$ cat src/rtl/lockstep_divergence_monitor_if.sv
// Probe bundle that carries the ROB enqueue and commit streams of the DUT
// and variant harnesses into the lockstep divergence monitor.
interface lockstep_divergence_monitor_if #(
    parameter int LANES  = 2,
    parameter int INST_W = 32
);
    logic [LANES-1:0]        dut_enq_valid;
    logic [LANES*INST_W-1:0] dut_enq_inst;
    logic [LANES-1:0]        vnt_enq_valid;
    logic [LANES*INST_W-1:0] vnt_enq_inst;
    logic [LANES-1:0]        dut_cmt_valid;
    logic [LANES*INST_W-1:0] dut_cmt_inst;
    logic [LANES-1:0]        vnt_cmt_valid;
    logic [LANES*INST_W-1:0] vnt_cmt_inst;

    modport master (
        output dut_enq_valid, dut_enq_inst, vnt_enq_valid, vnt_enq_inst,
        output dut_cmt_valid, dut_cmt_inst, vnt_cmt_valid, vnt_cmt_inst
    );

    modport slave (
        input dut_enq_valid, dut_enq_inst, vnt_enq_valid, vnt_enq_inst,
        input dut_cmt_valid, dut_cmt_inst, vnt_cmt_valid, vnt_cmt_inst
    );
endinterface

$ cat src/rtl/lockstep_divergence_monitor.sv
// Compares DUT and variant ROB enqueue streams lane by lane, latches the first
// divergence, then waits for both sides to commit the end-of-test marker.
module lockstep_divergence_monitor #(
    parameter int                LANES     = 2,
    parameter int                INST_W    = 32,
    parameter logic [INST_W-1:0] DONE_INST = 32'h00302013,
    parameter int                TIMEOUT   = 4096,
    parameter int                CNT_W     = 32,
    localparam int               LANE_W    = (LANES > 1) ? $clog2(LANES) : 1
) (
    input  logic                          clock,
    input  logic                          reset,
    input  logic                          clear,
    lockstep_divergence_monitor_if.slave  probe,
    output logic                          sync,
    output logic [1:0]                    state,
    output logic                          dut_done,
    output logic                          vnt_done,
    output logic [LANE_W-1:0]             div_lane,
    output logic [CNT_W-1:0]              div_cycle
);
    typedef enum logic [1:0] {
        ST_SYNC     = 2'd0,
        ST_DIVERGED = 2'd1,
        ST_DONE     = 2'd2,
        ST_TIMEOUT  = 2'd3
    } state_e;

    localparam logic [CNT_W-1:0] TMO_LAST = CNT_W'(TIMEOUT - 1);

    state_e            state_q, state_d;
    logic [CNT_W-1:0]  cycle_q, cycle_d;
    logic [CNT_W-1:0]  tmo_q, tmo_d;
    logic [CNT_W-1:0]  div_cycle_q, div_cycle_d;
    logic [LANE_W-1:0] div_lane_q, div_lane_d;
    logic              dut_done_q, dut_done_d;
    logic              vnt_done_q, vnt_done_d;

    logic [LANES-1:0]  mismatch;
    logic [LANE_W-1:0] first_lane;
    logic              dut_hit, vnt_hit, both_next;

    // Instruction bits only matter on a lane where both sides enqueue.
    always_comb begin : lane_compare
        mismatch   = '0;
        first_lane = '0;
        dut_hit    = 1'b0;
        vnt_hit    = 1'b0;
        for (int i = 0; i < LANES; i++) begin
            mismatch[i] = (probe.dut_enq_valid[i] != probe.vnt_enq_valid[i]) ||
                          (probe.dut_enq_valid[i] &&
                           (probe.dut_enq_inst[i*INST_W +: INST_W] !=
                            probe.vnt_enq_inst[i*INST_W +: INST_W]));
            dut_hit = dut_hit | (probe.dut_cmt_valid[i] &&
                                 (probe.dut_cmt_inst[i*INST_W +: INST_W] == DONE_INST));
            vnt_hit = vnt_hit | (probe.vnt_cmt_valid[i] &&
                                 (probe.vnt_cmt_inst[i*INST_W +: INST_W] == DONE_INST));
        end
        for (int i = LANES - 1; i >= 0; i--) begin
            if (mismatch[i]) first_lane = LANE_W'(i);
        end
        both_next = (dut_done_q | dut_hit) & (vnt_done_q | vnt_hit);
    end

    always_ff @(posedge clock or negedge reset) begin : state_reg
        if (!reset) state_q <= ST_SYNC;
        else        state_q <= state_d;
    end

    always_ff @(posedge clock or negedge reset) begin : data_reg
        if (!reset) begin
            cycle_q     <= '0;
            tmo_q       <= '0;
            div_cycle_q <= '0;
            div_lane_q  <= '0;
            dut_done_q  <= 1'b0;
            vnt_done_q  <= 1'b0;
        end else begin
            cycle_q     <= cycle_d;
            tmo_q       <= tmo_d;
            div_cycle_q <= div_cycle_d;
            div_lane_q  <= div_lane_d;
            dut_done_q  <= dut_done_d;
            vnt_done_q  <= vnt_done_d;
        end
    end

    // A marker landing on the timeout edge still completes the run one edge later.
    always_comb begin : next_state
        state_d = state_q;
        case (state_q)
            ST_SYNC: begin
                if (|mismatch) state_d = ST_DIVERGED;
            end
            ST_DIVERGED: begin
                if (dut_done_q && vnt_done_q)                  state_d = ST_DONE;
                else if ((tmo_q == TMO_LAST) && !both_next)    state_d = ST_TIMEOUT;
            end
            default: state_d = state_q;
        endcase
        if (clear) state_d = ST_SYNC;
    end

    always_comb begin : datapath_next
        cycle_d     = (cycle_q == '1) ? cycle_q : cycle_q + CNT_W'(1);
        tmo_d       = tmo_q;
        div_cycle_d = div_cycle_q;
        div_lane_d  = div_lane_q;
        dut_done_d  = dut_done_q;
        vnt_done_d  = vnt_done_q;
        case (state_q)
            ST_SYNC: begin
                if (|mismatch) begin
                    div_lane_d  = first_lane;
                    div_cycle_d = cycle_q;
                    tmo_d       = '0;
                end
            end
            ST_DIVERGED: begin
                dut_done_d = dut_done_q | dut_hit;
                vnt_done_d = vnt_done_q | vnt_hit;
                if (tmo_q != '1) tmo_d = tmo_q + CNT_W'(1);
            end
            default: ;
        endcase
        if (clear) begin
            tmo_d       = '0;
            div_cycle_d = '0;
            div_lane_d  = '0;
            dut_done_d  = 1'b0;
            vnt_done_d  = 1'b0;
        end
    end

    always_comb begin : outputs
        sync      = (state_q == ST_SYNC);
        state     = state_q;
        dut_done  = dut_done_q;
        vnt_done  = vnt_done_q;
        div_lane  = div_lane_q;
        div_cycle = div_cycle_q;
    end
endmodule
$ cat src/flat_wrapper.sv
// flat-port wrapper written by rule: the top's interface ports become plain ports
module lockstep_divergence_monitor_flat 
#(
    parameter int                LANES     = 2,
    parameter int                INST_W    = 32,
    parameter logic [INST_W-1:0] DONE_INST = 32'h00302013,
    parameter int                TIMEOUT   = 4096,
    parameter int                CNT_W     = 32,
    localparam int               LANE_W    = (LANES > 1) ? $clog2(LANES) : 1
)
  (clock, reset, clear, sync, state, dut_done, vnt_done, div_lane, div_cycle, probe_dut_enq_valid, probe_dut_enq_inst, probe_vnt_enq_valid, probe_vnt_enq_inst, probe_dut_cmt_valid, probe_dut_cmt_inst, probe_vnt_cmt_valid, probe_vnt_cmt_inst);
  lockstep_divergence_monitor_if #(.LANES(LANES), .INST_W(INST_W)) probe_i ();
  input  logic clock;
  input  logic reset;
  input  logic clear;
  output logic sync;
  output logic [1:0] state;
  output logic dut_done;
  output logic vnt_done;
  output logic [LANE_W-1:0] div_lane;
  output logic [CNT_W-1:0] div_cycle;
  input wire logic [$bits(probe_i.dut_enq_valid)-1:0] probe_dut_enq_valid;
  input wire logic [$bits(probe_i.dut_enq_inst)-1:0] probe_dut_enq_inst;
  input wire logic [$bits(probe_i.vnt_enq_valid)-1:0] probe_vnt_enq_valid;
  input wire logic [$bits(probe_i.vnt_enq_inst)-1:0] probe_vnt_enq_inst;
  input wire logic [$bits(probe_i.dut_cmt_valid)-1:0] probe_dut_cmt_valid;
  input wire logic [$bits(probe_i.dut_cmt_inst)-1:0] probe_dut_cmt_inst;
  input wire logic [$bits(probe_i.vnt_cmt_valid)-1:0] probe_vnt_cmt_valid;
  input wire logic [$bits(probe_i.vnt_cmt_inst)-1:0] probe_vnt_cmt_inst;
  assign probe_i.dut_enq_valid = probe_dut_enq_valid;
  assign probe_i.dut_enq_inst = probe_dut_enq_inst;
  assign probe_i.vnt_enq_valid = probe_vnt_enq_valid;
  assign probe_i.vnt_enq_inst = probe_vnt_enq_inst;
  assign probe_i.dut_cmt_valid = probe_dut_cmt_valid;
  assign probe_i.dut_cmt_inst = probe_dut_cmt_inst;
  assign probe_i.vnt_cmt_valid = probe_vnt_cmt_valid;
  assign probe_i.vnt_cmt_inst = probe_vnt_cmt_inst;
  lockstep_divergence_monitor #(.LANES(LANES), .INST_W(INST_W), .DONE_INST(DONE_INST), .TIMEOUT(TIMEOUT), .CNT_W(CNT_W)) u_core (.clock(clock), .reset(reset), .clear(clear), .probe(probe_i), .sync(sync), .state(state), .dut_done(dut_done), .vnt_done(vnt_done), .div_lane(div_lane), .div_cycle(div_cycle));
endmodule
$ cat config.mk
export PLATFORM = ihp-sg13g2
export DESIGN_NAME = lockstep_divergence_monitor_flat
export DESIGN_NICKNAME = d
export VERILOG_FILES = /design/src/rtl/lockstep_divergence_monitor_if.sv /design/src/rtl/lockstep_divergence_monitor.sv /design/src/flat_wrapper.sv
export SDC_FILE = /design/constraint.sdc
export NUM_CORES = 1
export LEC_CHECK = 0
export BUFFER_PORTS_ARGS = -buffer_cell sg13g2_buf_2
export CAP_MARGIN = 10
export CORE_MARGIN = 20
export CORE_UTILIZATION = 53
export DETAILED_ROUTE_END_ITERATION = 12
export GPL_TIMING_DRIVEN = 0
export PLACE_DENSITY = 0.85
export SYNTH_ARGS = -nofsm -noshare
export SYNTH_HDL_FRONTEND = slang
export SYNTH_SLANG_ARGS = --single-unit
$ cat constraint.sdc
create_clock -name clock -period 4.7 [get_ports clock]
set_input_delay 0.705 -clock clock [delete_from_list [all_inputs] [get_ports clock]]
set_output_delay 0.705 -clock clock [all_outputs]
set_load 0.03 [all_outputs]
; ---- After elaboration in Yosys (flattened, before gate mapping)
; Cells that the tools add are included.
[classes]
bitwise_logic = 5
mux = 21
n_reduce_logical = 20
add_sub_neg = 2
n_eq_ne = 15
[ops]
columns = operator, n
row1 = 32-bit 2-to-1 mux, 6
row2 = 32-bit by 22-bit == test with 1-bit output (second input constant), 4
row3 = 32-bit by 1-bit adder with 32-bit output (second input constant), 2
row4 = 32-bit inequality test, 2
row5 = 32-bit one-hot mux with 2 select lines, 1
row6 = 32-bit by 12-bit == test with 1-bit output (second input constant), 1
row7 = 32-bit == test (second input constant), 1
row8 = 32-bit inequality test (second input constant), 1
row9 = 1-bit 2-to-1 mux, 9
row10 = 1-bit logical AND, 8
row11 = 2-bit 2-to-1 mux, 4
row12 = 3-bit by 2-bit inequality test with 1-bit output (second input constant), 2
row13 = 3-bit AND reduction, 2
row14 = 2-bit nonzero test, 3
row15 = 4-bit by 2-bit inequality test with 1-bit output (second input constant), 1
row16 = 1-bit OR, 4
row17 = 2-bit one-hot mux with 2 select lines, 1
row18 = 3-bit nonzero test, 1
row19 = 2-bit by 1-bit == test with 1-bit output (second input constant), 1
row20 = 2-bit zero test, 1
row21 = 1-bit logical OR, 2
row22 = 1-bit inequality test, 2
row23 = 2-bit AND reduction, 1
row24 = 2-bit OR reduction, 1
row25 = other kinds (2), 2
[word_totals]
output_inout_bits = 38
ff_bits = 101
word_cells = 70

; ---- Longest topological paths before layout
; Gate-level depths: netlist of the first run.
[logic_depth]
ltp_word = 11
ltp_mapped = 13
depth_no_buf = 7

; ---- Worst setup path before layout of the first run
; No wires, ideal clock.
[synth_path]
path_kind = input port to flip-flop
startpoint = input port probe_vnt_enq_inst[55]
endpoint = register u_core.div_cycle_q[18], in the netlist u_core.div_cycle[18]
arrival_ns = 1.901
slack_ns = 2.680
n_path_buf = 3
required_ns = 4.582
setup_time_ns = 0.118
path_stages = 10
cell_sequence = xnor2_1 nand4_1 nor4_1 nand3_1 buf_1 nand2_1 a22oi_1 buf_1 buf_1 mux2_1
[synth_via]
elab_chain_len = 6
[synth_rtl]
columns = item, line_no
row1 = from (decl), flat_wrapper.sv:25  ; input wire logic [$bits(probe_i.vnt_enq_inst)-1:0] probe_vnt_enq_inst;
row2 = 32-bit inequality test, lockstep_divergence_monitor.sv:52  ; (probe.dut_enq_inst[i*INST_W +: INST_W] !=
row3 = 1-bit logical AND, lockstep_divergence_monitor.sv:51  ; (probe.dut_enq_valid[i] &&
row4 = 1-bit logical OR, lockstep_divergence_monitor.sv:50  ; mismatch[i] = (probe.dut_enq_valid[i] != probe.vnt_enq_valid[i]) ||
row5 = 2-bit OR reduction, lockstep_divergence_monitor.sv:113  ; if (|mismatch) begin
row6 = 2-bit nonzero test (no source line), -
row7 = 2-bit AND reduction (no source line), -
row8 = to (signal assigned), lockstep_divergence_monitor.sv:81  ; div_cycle_q <= div_cycle_d;
row9 = to (decl), lockstep_divergence_monitor.sv:34  ; logic [CNT_W-1:0] div_cycle_q, div_cycle_d;
; Every way passes these cells.
; A chain may end at the register's enable or synchronous reset.

; ---- Worst setup path in the final report of the first run
[layout_path]
startpoint = input port clear
endpoint = register u_core.div_cycle_q[18], in the netlist u_core.div_cycle[18]
[layout_via]
elab_chain_len = 2
word_cells_on_any_way = 4
[layout_rtl]
columns = item, line_no
row1 = from (decl), flat_wrapper.sv:15  ; input logic clear;
row2 = 2-bit nonzero test (no source line), -
row3 = 2-bit AND reduction (no source line), -
; Several ways; a longest one is shown, not always the timed one.

==> flow_summary.yaml, run 1 <==
outcome:
  status: "finished with violations"
  violations: "max-fanout violations"
layout:
  multi_input_area_um2: 5520
  regArea_um2: 4950
  drive_above_1_share_pct: 32.9
  final_common_cell: "buf_2"
  nFillCells: 902
  diodes: 0
  stdcell_area_um2: 14800
  final_cell_mix: "310 x buf_2, 101 x dfrbpq_1, 55 x nor2_1, 55 x buf_1"
  area_growth_syn_to_layout_pct: 34.7
  nNetsFinal: 1291
  finalCoreUtilization_pct: 73.8
  finalNonFillerCells: 1033
floorplan:
  die_area_um2: 33900
  die_w_um: 184
  nWellTaps: 0
  num_io_pins: 305
  core_um2: 20100
  initial_utilization_pct: 54.8
  dieHeight_um: 184
  rows: 37
synth:
  synth-simple-area-share_pct: 25.0
  synth_warnings: 1
  syn-cell-area_um2: 11000
  synth_compound_area_share_pct: 7.75
  synth_seq_cells: 101
  synth.net_count: 933
  ys_seq_area_share_pct: 45.0
  synth_xor_area_share_pct: 12.1
  syn_avg_cell_area_um2: 16.5
  synthTopCellsByArea: "dfrbpq_1 45%, xnor2_1 6.5%, xor2_1 5.7%"
  yosys_most_used_dff: "dfrbpq_1"
  synth_comb_area_leader: "simple AND/OR/NAND/NOR gates"
  muxShareOfSynthArea_pct: 5.28
  ys_types: 31
  synth_largest_area_cell: "dfrbpq_1"
  synth_top_area_share_pct: 45.0
  synthCells: 666
sta:
  setup-violations-final: 0
  period_needed_ns: 2.30
  slew_headroom_pct: 85.8
  timing.final.crit_share_pct: 48.9
  skew_ns: 0.00462
  hold_ws_ns: 0.281
  rsz0062_at_grt: "no"
  setup_tns_ns: 0
  hold_violations: 0
  fin_ws_ns: 2.40
  drv_fanout: 1
  tightest_slew_ns: 0.356
  drv_slew: 0
  max_freq_mhz: 435
critical_path:
  slowest_stage: "buf_1"
  cp.required_ns: 4.88
  endpoint_kind: "flip-flop"
  crit_buf_inv: 6
  cp_top_family: "buffers and inverters"
  path_class: "input port to flip-flop"
  worstPathCellList: "buf_2, buf_1, inv_1, and4_1, nand4_1, nor3_1, a22oi_1, buf_1, buf_1, buf_1, mux2_1"
  critPathArrivalTime_ns: 2.47
  path_max_fanout: 8
  start_kind: "input port"
  cpPeakStageDelay_ns: 0.21
  cpMostUsedCell: "buf_1"
cts:
  htree_num_levels: 4
  clock-sinks: 101
  holdBufCountCts: 0
  cts-root-buf: "buf_8"
  clk_latency_ns: 0.30
  cts_tree: "done"
  cts.clk_slew.worst_paths_ns: 0.03
  ctsResizeCount: 0
  cts_buffers: 17
  cts_max_path_buffers: 2
  postCtsSetupBuffers: 0
drt:
  wl_um: 31900
  wl_per_cell_um: 30.9
  drt_iter0_drc: 425
  drc: 0
  ant_nets: 0
  vias: 6261
  via_per_inst: 6.06
  wl_metal4_um: 1380
  drt_pass1_iterations: 4
  dr_wl_metal3_um: 13000
  wl_metal2_um: 17500
global_route:
  grt_antenna_before_repair: 0
  grt_pass1_vias: 6261
  overflow: 0
  gr-usage-all-layers_pct: 12.4
  grt_pass1_wl_um: 46600
  grt_max_degree: 17
placement:
  postPlaceCellArea_um2: 14000
  detailedPlace.worstSlack_ns: 2.12
  dp_hpwl_um: 26600
  gp_congestion: 0.660
  placedCellCount: 1005
  numPortBuffers: 303
pwr:
  finalPower_mw: 2.18
  ir_worst_vdd_mv: 4.24
  power-per-cell-area_nw_per_um2: 147
  p_leak_nw: 436
job:
  maxCapViolCount: 0
min_path:
  hp-class: "flip-flop to flip-flop"
[worst paths after layout]
check                                   startpoint              endpoint  slack (ns)  cells after the start
max in group asynchronous                    reset  u_core.div_cycle[16]        3.19                      5
worst max-delay path                         clear  u_core.div_cycle[18]        2.40                     11
worst min register to register  u_core.cycle_q[11]    u_core.cycle_q[11]        0.28                      1
worst max register to register     u_core.tmo_q[1]      u_core.tmo_q[28]        2.58                     13
min in group asynchronous                    reset      u_core.tmo_q[31]        0.90                      3
worst min-delay path            u_core.cycle_q[11]    u_core.cycle_q[11]        0.28                      1
[worst reg2reg max path, stage by stage, from the launching register on]
cell	delay, ns
dfrbpq_1	0.23
and4_1	0.17
buf_2	0.10
and4_1	0.16
buf_2	0.10
and4_1	0.18
buf_8	0.09
and4_1	0.16
and4_1	0.19
buf_8	0.09
nor3_2	0.08
buf_8	0.12
buf_1	0.17
a22oi_1	0.14
[per-layer routing]
metal   up-vias  GRT usage, %  share of wire, %
Metal2     2862          33.2                55
Metal4        4         0.214               4.3
Metal1     3167             -                 -
Metal3      228          18.1                41
Metal5        -             0             0.050
[area by class of cell]
| cell class | count | area share, % |
|---|---|---|
| plain buffers | 32 | 2.19 |
| clock buffers | 17 | 5.06 |
| flip-flops and latches | 101 | 33.4 |
| clock inverters | 11 | 0.404 |
| multi-input cells | 495 | 37.3 |
| inverters | 38 | 1.40 |
| repair buffers | 339 | 20.3 |
[synth_stat cells, drive strengths merged, types with 26 or more instances]
cell type  instances
dfrbpq           101
nor2              55
xnor2             49
xor2              43
nand4             40
nor2b             39
nor4              39
inv               38
a21oi             37
buf               32
mux2              32
nand2             27
nand3             26
[where the power goes]
| part | total, mW | internal (mW) | switching (mW) |
|---|---|---|---|
| combinational | 0.216 | 0.115 | 0.100 |
| sequential | 1.19 | 1.18 | 0.00799 |
| clock | 0.774 | 0.516 | 0.257 |
| total | 2.18 | 1.81 | 0.365 |
[kinds of logic after synthesis]
family                 after synthesis
AND/OR/NAND/NOR                    285
flip-flops                         101
XOR/XNOR                            92
AO/OA/AOI/OAI                       86
buffers and inverters               70
multiplexers                        32
No activity file was read; power rests on OpenSTA's default activity.
==> run 2: changes to the inputs <==
--- a/config.mk
+++ b/config.mk
@@ -5,13 +5,14 @@
 export SDC_FILE = /design/constraint.sdc
 export NUM_CORES = 1
 export LEC_CHECK = 0
+export ABC_AREA = 1
 export BUFFER_PORTS_ARGS = -buffer_cell sg13g2_buf_2
 export CAP_MARGIN = 10
 export CORE_MARGIN = 20
-export CORE_UTILIZATION = 53
+export CORE_UTILIZATION = 45
 export DETAILED_ROUTE_END_ITERATION = 12
 export GPL_TIMING_DRIVEN = 0
-export PLACE_DENSITY = 0.85
+export PLACE_DENSITY = 0.76
 export SYNTH_ARGS = -nofsm -noshare
 export SYNTH_HDL_FRONTEND = slang
 export SYNTH_SLANG_ARGS = --single-unit
==> constraint.sdc (replaced) <==
create_clock -name clock -period 1.9 [get_ports clock]
set_input_delay 0.285 -clock clock [delete_from_list [all_inputs] [get_ports clock]]
set_output_delay 0.285 -clock clock [all_outputs]
set_load 0.03 [all_outputs]
==> flow_summary.yaml, run 2 <==
outcome:
  status: "finished with violations"
  violations: "max-fanout violations, negative setup slack"
critical_path:
  worstPathCellList: "nand3_1, nor2_2, nand2_2, nor2_2, nand3_1, buf_1, nor2b_2, nand2_2, nor2_2, nand3_1, nor2b_2, nand4_1, buf_2, nor3_2, nand2_2, nor2_2, nand3_1, nor3_2, nand4_1, buf_4, buf_8, buf_16, nand2_2"
  slowest_stage: "dfrbpq_2"
  path_class: "flip-flop to flip-flop"
  cpPeakStageDelay_ns: 0.19
  start_kind: "flip-flop"
  endpoint_kind: "flip-flop"
  r2r_slack_ns: -0.75
  cp.required_ns: 2.08
  critPathArrivalTime_ns: 2.83
  path_max_fanout: 8
sta:
  timing.final.crit_share_pct: 139
  rsz0062_at_grt: "yes"
  period_needed_ns: 2.65
  slew_headroom_pct: 89.3
  setup-violations-final: 73
  hold_violations: 0
  skew_ns: 0.00506
  hold_ws_ns: 0.238
  drv_slew: 0
  fin_ws_ns: -0.749
  drv_fanout: 1
  tightest_slew_ns: 0.269
  max_freq_mhz: 377
global_route:
  grt_pass1_vias: 7890
  grt_pass1_wl_um: 59400
  grt_max_degree: 17
  gr-usage-all-layers_pct: 13.8
  overflow: 0
  grt_antenna_before_repair: 0
synth:
  synth_warnings: 1
  syn-cell-area_um2: 10900
  synth_seq_cells: 101
  synth-simple-area-share_pct: 31.4
  synth_xor_area_share_pct: 8.90
  syn_avg_cell_area_um2: 14.1
  synth_most_common_cell: "nand2_1"
  synth_top_area_share_pct: 45.3
  muxShareOfSynthArea_pct: 0
  yosys_most_used_dff: "dfrbpq_1"
  synth_compound_area_share_pct: 6.21
  synthTopCellsByArea: "dfrbpq_1 45%, nand2_1 10%, xnor2_1 6.5%"
  synth_comb_area_leader: "simple AND/OR/NAND/NOR gates"
  ys_types: 29
  synthCells: 773
  synth.net_count: 1040
  ys_seq_area_share_pct: 45.3
  synthTopCellsByCount: "153 x nand2_1, 122 x inv_1, 101 x dfrbpq_1, 62 x nand3_1, 49 x xnor2_1"
  synth_largest_area_cell: "dfrbpq_1"
placement:
  gp_congestion: 0.641
  detailedPlace.worstSlack_ns: -0.908
  dp_hpwl_um: 27500
  numPortBuffers: 304
cts:
  clock-sinks: 101
  htree_num_levels: 4
  cts-root-buf: "buf_8"
  cts_tree: "done"
  cts.clk_slew.worst_paths_ns: 0.03
  cts_buffers: 17
  holdBufCountCts: 0
  clk_latency_ns: 0.30
  cts_max_path_buffers: 2
drt:
  wl_per_cell_um: 30.4
  drc: 0
  wl_metal2_um: 21900
  via_per_inst: 5.96
  dr_wl_metal3_um: 15300
  wl_um: 41900
  vias: 8223
  drt_iter0_drc: 673
  drt_pass1_iterations: 5
  wl_metal4_um: 4510
  ant_nets: 0
floorplan:
  die_area_um2: 38400
  nWellTaps: 0
  core_um2: 23500
  initial_utilization_pct: 46.5
  dieHeight_um: 196
  rows: 40
  die_w_um: 196
  num_io_pins: 305
pwr:
  power_frac_seq_pct: 45.8
  p_leak_nw: 529
  p_switching_mw: 1.42
  p_clk_share_pct: 30.2
  finalPower_mw: 6.58
  power-per-cell-area_nw_per_um2: 371
  pwr-share-comb_pct: 24.0
  ir_worst_vdd_mv: 11.8
  netSwitchingFraction_pct: 21.7
  internal-power_mw: 5.15
job:
  maxCapViolCount: 0
layout:
  nNetsFinal: 1637
  final_cell_mix: "314 x buf_2, 249 x buf_1, 130 x inv_1, 94 x dfrbpq_1, 90 x nand2_2"
  nFillCells: 964
  final_common_cell: "buf_2"
  drive_above_1_share_pct: 35.9
  area_growth_syn_to_layout_pct: 62.4
  diodes: 0
min_path:
  hp-class: "input port to flip-flop"
-- run 2: cell types whose count changed after synthesis, moves of 11 or more --
cell | previous run | this run
a21oi_1 | 35 | 14
a22oi_1 | 18 | 7
and4_1 | 13 | 0
inv_1 | 38 | 122
mux2_1 | 32 | 0
nand2_1 | 27 | 153
nand2b_1 | 5 | 23
nand3_1 | 26 | 62
nor2_1 | 55 | 31
nor2b_1 | 38 | 3
o21ai_1 | 25 | 46
xor2_1 | 43 | 18
-- run 2: cells by family (layout without fill, tap and decap cells) --
logic type,after synthesis,after routing
AND/OR/NAND/NOR,390,390
buffers and inverters,144,750
flip-flops,101,101
AO/OA/AOI/OAI,71,71
XOR/XNOR,67,67
-- run 2: cell type report --
cell class	instances	area (µm²)	area share [%]
Buffer	20	421	2.37
Clock buffer	17	749	4.22
Sequential cell	101	4960	27.9
Timing Repair Buffer	579	5410	30.5
Multi-Input combinational cell	528	5460	30.8
Inverter	123	680	3.83
Clock inverter	11	59.9	0.337
-- run 2: worst paths after layout --
| path | start | cells past startpoint | to |
|---|---|---|---|
| hold / removal | clear | 4 | u_core.div_lane |
| min in group asynchronous | reset | 2 | u_core.tmo_q[9] |
| setup reg to reg | u_core.cycle_q[1] | 23 | u_core.cycle_q[4] |
| hold reg to reg | u_core.tmo_q[8] | 2 | u_core.tmo_q[8] |
| setup / recovery | u_core.cycle_q[1] | 23 | u_core.cycle_q[4] |
| max in group asynchronous | reset | 5 | u_core.div_cycle[6] |
-- run 2: per-stage QoR --
step	TNS (ns)	utilization (%)	cells	instance area, µm²
finish	-37.42	75.5	1379	17700
global route	-54.48	75.5	1379	17700
CTS	-35.40	72.9	1384	17100
detailed placement	-67.29	59.9	1114	14100
global placement	-48.79	58.8	1077	13800
floorplan	-18.10	-	773	11100
-- run 2: metal layers --
metal | GRT usage, % | share of wire (%)
Metal5 | 0.261 | 0.63
Metal4 | 2.13 | 11
Metal3 | 18.0 | 36
Metal2 | 37.5 | 52
-- run 2: timing repair --
action                     in CTS  in global routing
gates resized for setup        76                 88
setup buffers                 268                 32
setup endpoints to repair      96                 97
pin swaps                      29                 34
-- run 2: power by group through the flow --
| stage | clock network (mW) | logic, mW | registers (mW) |
|---|---|---|---|
| detailed placement | 0 | 0.890 | 3.04 |
| finish | 1.99 | 1.58 | 3.01 |
| floorplan | 0 | 0.357 | 3.10 |
| global route | 2.07 | 1.66 | 3.02 |
| CTS | 1.95 | 1.01 | 3.01 |
| global placement | 0 | 0.816 | 3.05 |
-- run 2: worst max-delay path, delay by kind of cell (launching register included) --
family / cells / cell delay (ns)
simple gates: 18 / 1.77
flops: 1 / 0.19
buf+inv: 5 / 0.54
==> run 3: changes to the inputs <==
--- a/config.mk
+++ b/config.mk
@@ -5,14 +5,13 @@
 export SDC_FILE = /design/constraint.sdc
 export NUM_CORES = 1
 export LEC_CHECK = 0
-export ABC_AREA = 1
 export BUFFER_PORTS_ARGS = -buffer_cell sg13g2_buf_2
 export CAP_MARGIN = 10
 export CORE_MARGIN = 20
 export CORE_UTILIZATION = 45
 export DETAILED_ROUTE_END_ITERATION = 12
 export GPL_TIMING_DRIVEN = 0
-export PLACE_DENSITY = 0.76
+export PLACE_DENSITY_LB_ADDON = 0.12
 export SYNTH_ARGS = -nofsm -noshare
 export SYNTH_HDL_FRONTEND = slang
 export SYNTH_SLANG_ARGS = --single-unit
==> flow_summary.yaml, run 3 (same netlist as run 1, synthesis figures left out) <==
cts:
  cts_max_path_buffers: 2
  cts.clk_slew.worst_paths_ns: 0.03
  clk_latency_ns: 0.30
  cts-root-buf: "buf_8"
  cts_tree: "done"
  cts_buffers: 17
  clock-sinks: 101
  htree_num_levels: 4
floorplan:
  initial_utilization_pct: 46.6
  rows: 40
  die_w_um: 196
  core_um2: 23600
  num_io_pins: 305
  die_area_um2: 38600
  nWellTaps: 0
  dieHeight_um: 196
layout:
  stdcell_area_um2: 14900
  drive_above_1_share_pct: 33.8
  diodes: 0
  area_growth_syn_to_layout_pct: 35.7
  regArea_um2: 4950
  nNetsFinal: 1299
  multi_input_area_um2: 5540
  final_common_cell: "buf_2"
  final_cell_mix: "313 x buf_2, 98 x dfrbpq_1, 59 x buf_1, 55 x nor2_1, 49 x xnor2_1"
  finalCoreUtilization_pct: 63.3
  nFillCells: 1224
  finalNonFillerCells: 1041
sta:
  fin_ws_ns: 0.107
  hold_ws_ns: 0.229
  period_needed_ns: 1.79
  setup-violations-final: 0
  slew_headroom_pct: 86.4
  skew_ns: 0.0122
  max_freq_mhz: 558
  hold_violations: 0
  drv_slew: 0
  drv_fanout: 1
  setup_tns_ns: 0
  tightest_slew_ns: 0.341
  timing.final.crit_share_pct: 94.3
drt:
  ant_nets: 0
  drt_pass1_iterations: 5
  wl_per_cell_um: 29.7
  drt_iter0_drc: 245
  drc: 0
  wl_um: 30900
  vias: 6108
  via_per_inst: 5.87
critical_path:
  path_max_fanout: 8
  critPathArrivalTime_ns: 1.95
  endpoint_kind: "flip-flop"
  start_kind: "flip-flop"
  cp.required_ns: 2.06
  path_class: "flip-flop to flip-flop"
placement:
  dp_hpwl_um: 26200
  gp_congestion: 0.690
  detailedPlace.worstSlack_ns: -0.277
  postPlaceCellArea_um2: 14000
  numPortBuffers: 303
  placedCellCount: 1003
outcome:
  violations: "max-fanout violations"
  status: "finished with violations"
job:
  maxCapViolCount: 0
pwr:
  ir_worst_vdd_mv: 11.0
  p_leak_nw: 639
  power-per-cell-area_nw_per_um2: 361
  finalPower_mw: 5.39
min_path:
  hp-class: "input port to flip-flop"
global_route:
  grt_pass1_vias: 6015
  gr-usage-all-layers_pct: 10.3
  grt_pass1_wl_um: 44800
  grt_antenna_before_repair: 0
  grt_max_degree: 17
  overflow: 0
run 3: cell count changes in the layout (fill, tap and decap cells not counted), moves of 25 or more:
cell	change
buf_1	-190
nand2_2	-90
inv_1	-82
nand2_1	-44
nand3_1	-36
nor2b_1	+35
mux2_1	+32
nor2_1	+28
xor2_1	+25
run 3: final cells by class:
class | count | share of cell area (%)
inverter | 38 | 1.40
buffer | 30 | 2.05
clock buffer | 17 | 5.02
clock inverter | 11 | 0.401
multi-input combinational | 495 | 37.1
sequential | 101 | 33.2
timing repair buffer | 349 | 20.8
run 3: path summary, 6_finish.rpt:
check	depth (start not counted)	end	startpoint	slack, ns
max in group asynchronous	5	u_core.cycle_q[31]	reset	0.76
worst max-delay path	12	u_core.tmo_q[23]	u_core.tmo_q[0]	0.11
min in group asynchronous	3	u_core.div_cycle[8]	reset	0.47
worst max register to register	12	u_core.tmo_q[23]	u_core.tmo_q[0]	0.11
worst min register to register	2	u_core.div_lane	u_core.div_lane	0.28
worst min-delay path	3	u_core.div_cycle[13]	clear	0.23
run 3: per-layer routing:
layer / global-route usage, % / vias to the layer above / wire [µm]
Metal2: 26.4 / 2796 / 16700
Metal1: - / 3186 / -
Metal3: 15.8 / 124 / 13300
Metal5: 0.0180 / - / 20
Metal4: 0.298 / 2 / 875
run 3: critical path: stages (launching register included):
cell	delay, ns
dfrbpq_2	0.19
buf_8	0.07
and4_2	0.18
and4_2	0.21
and4_1	0.19
buf_8	0.09
and4_1	0.14
and4_1	0.18
buf_8	0.08
nor3_2	0.05
buf_8	0.10
buf_8	0.08
o21ai_1	0.09
run 3: report_power, final:
group / switching, mW / internal (mW) / total [mW]
Clock: 0.641 / 1.28 / 1.92
Combinational: 0.241 / 0.288 / 0.529
Sequential: 0.0193 / 2.92 / 2.94
run 3: timing repair:
| action | in CTS | in global routing |
|---|---|---|
| hold buffers | 0 | 0 |
| setup endpoints to repair | 15 | 49 |
| gates cloned | 0 | 0 |
| pin swaps | 4 | 6 |
| gates resized for setup | 4 | 10 |
| setup buffers | 1 | 11 |
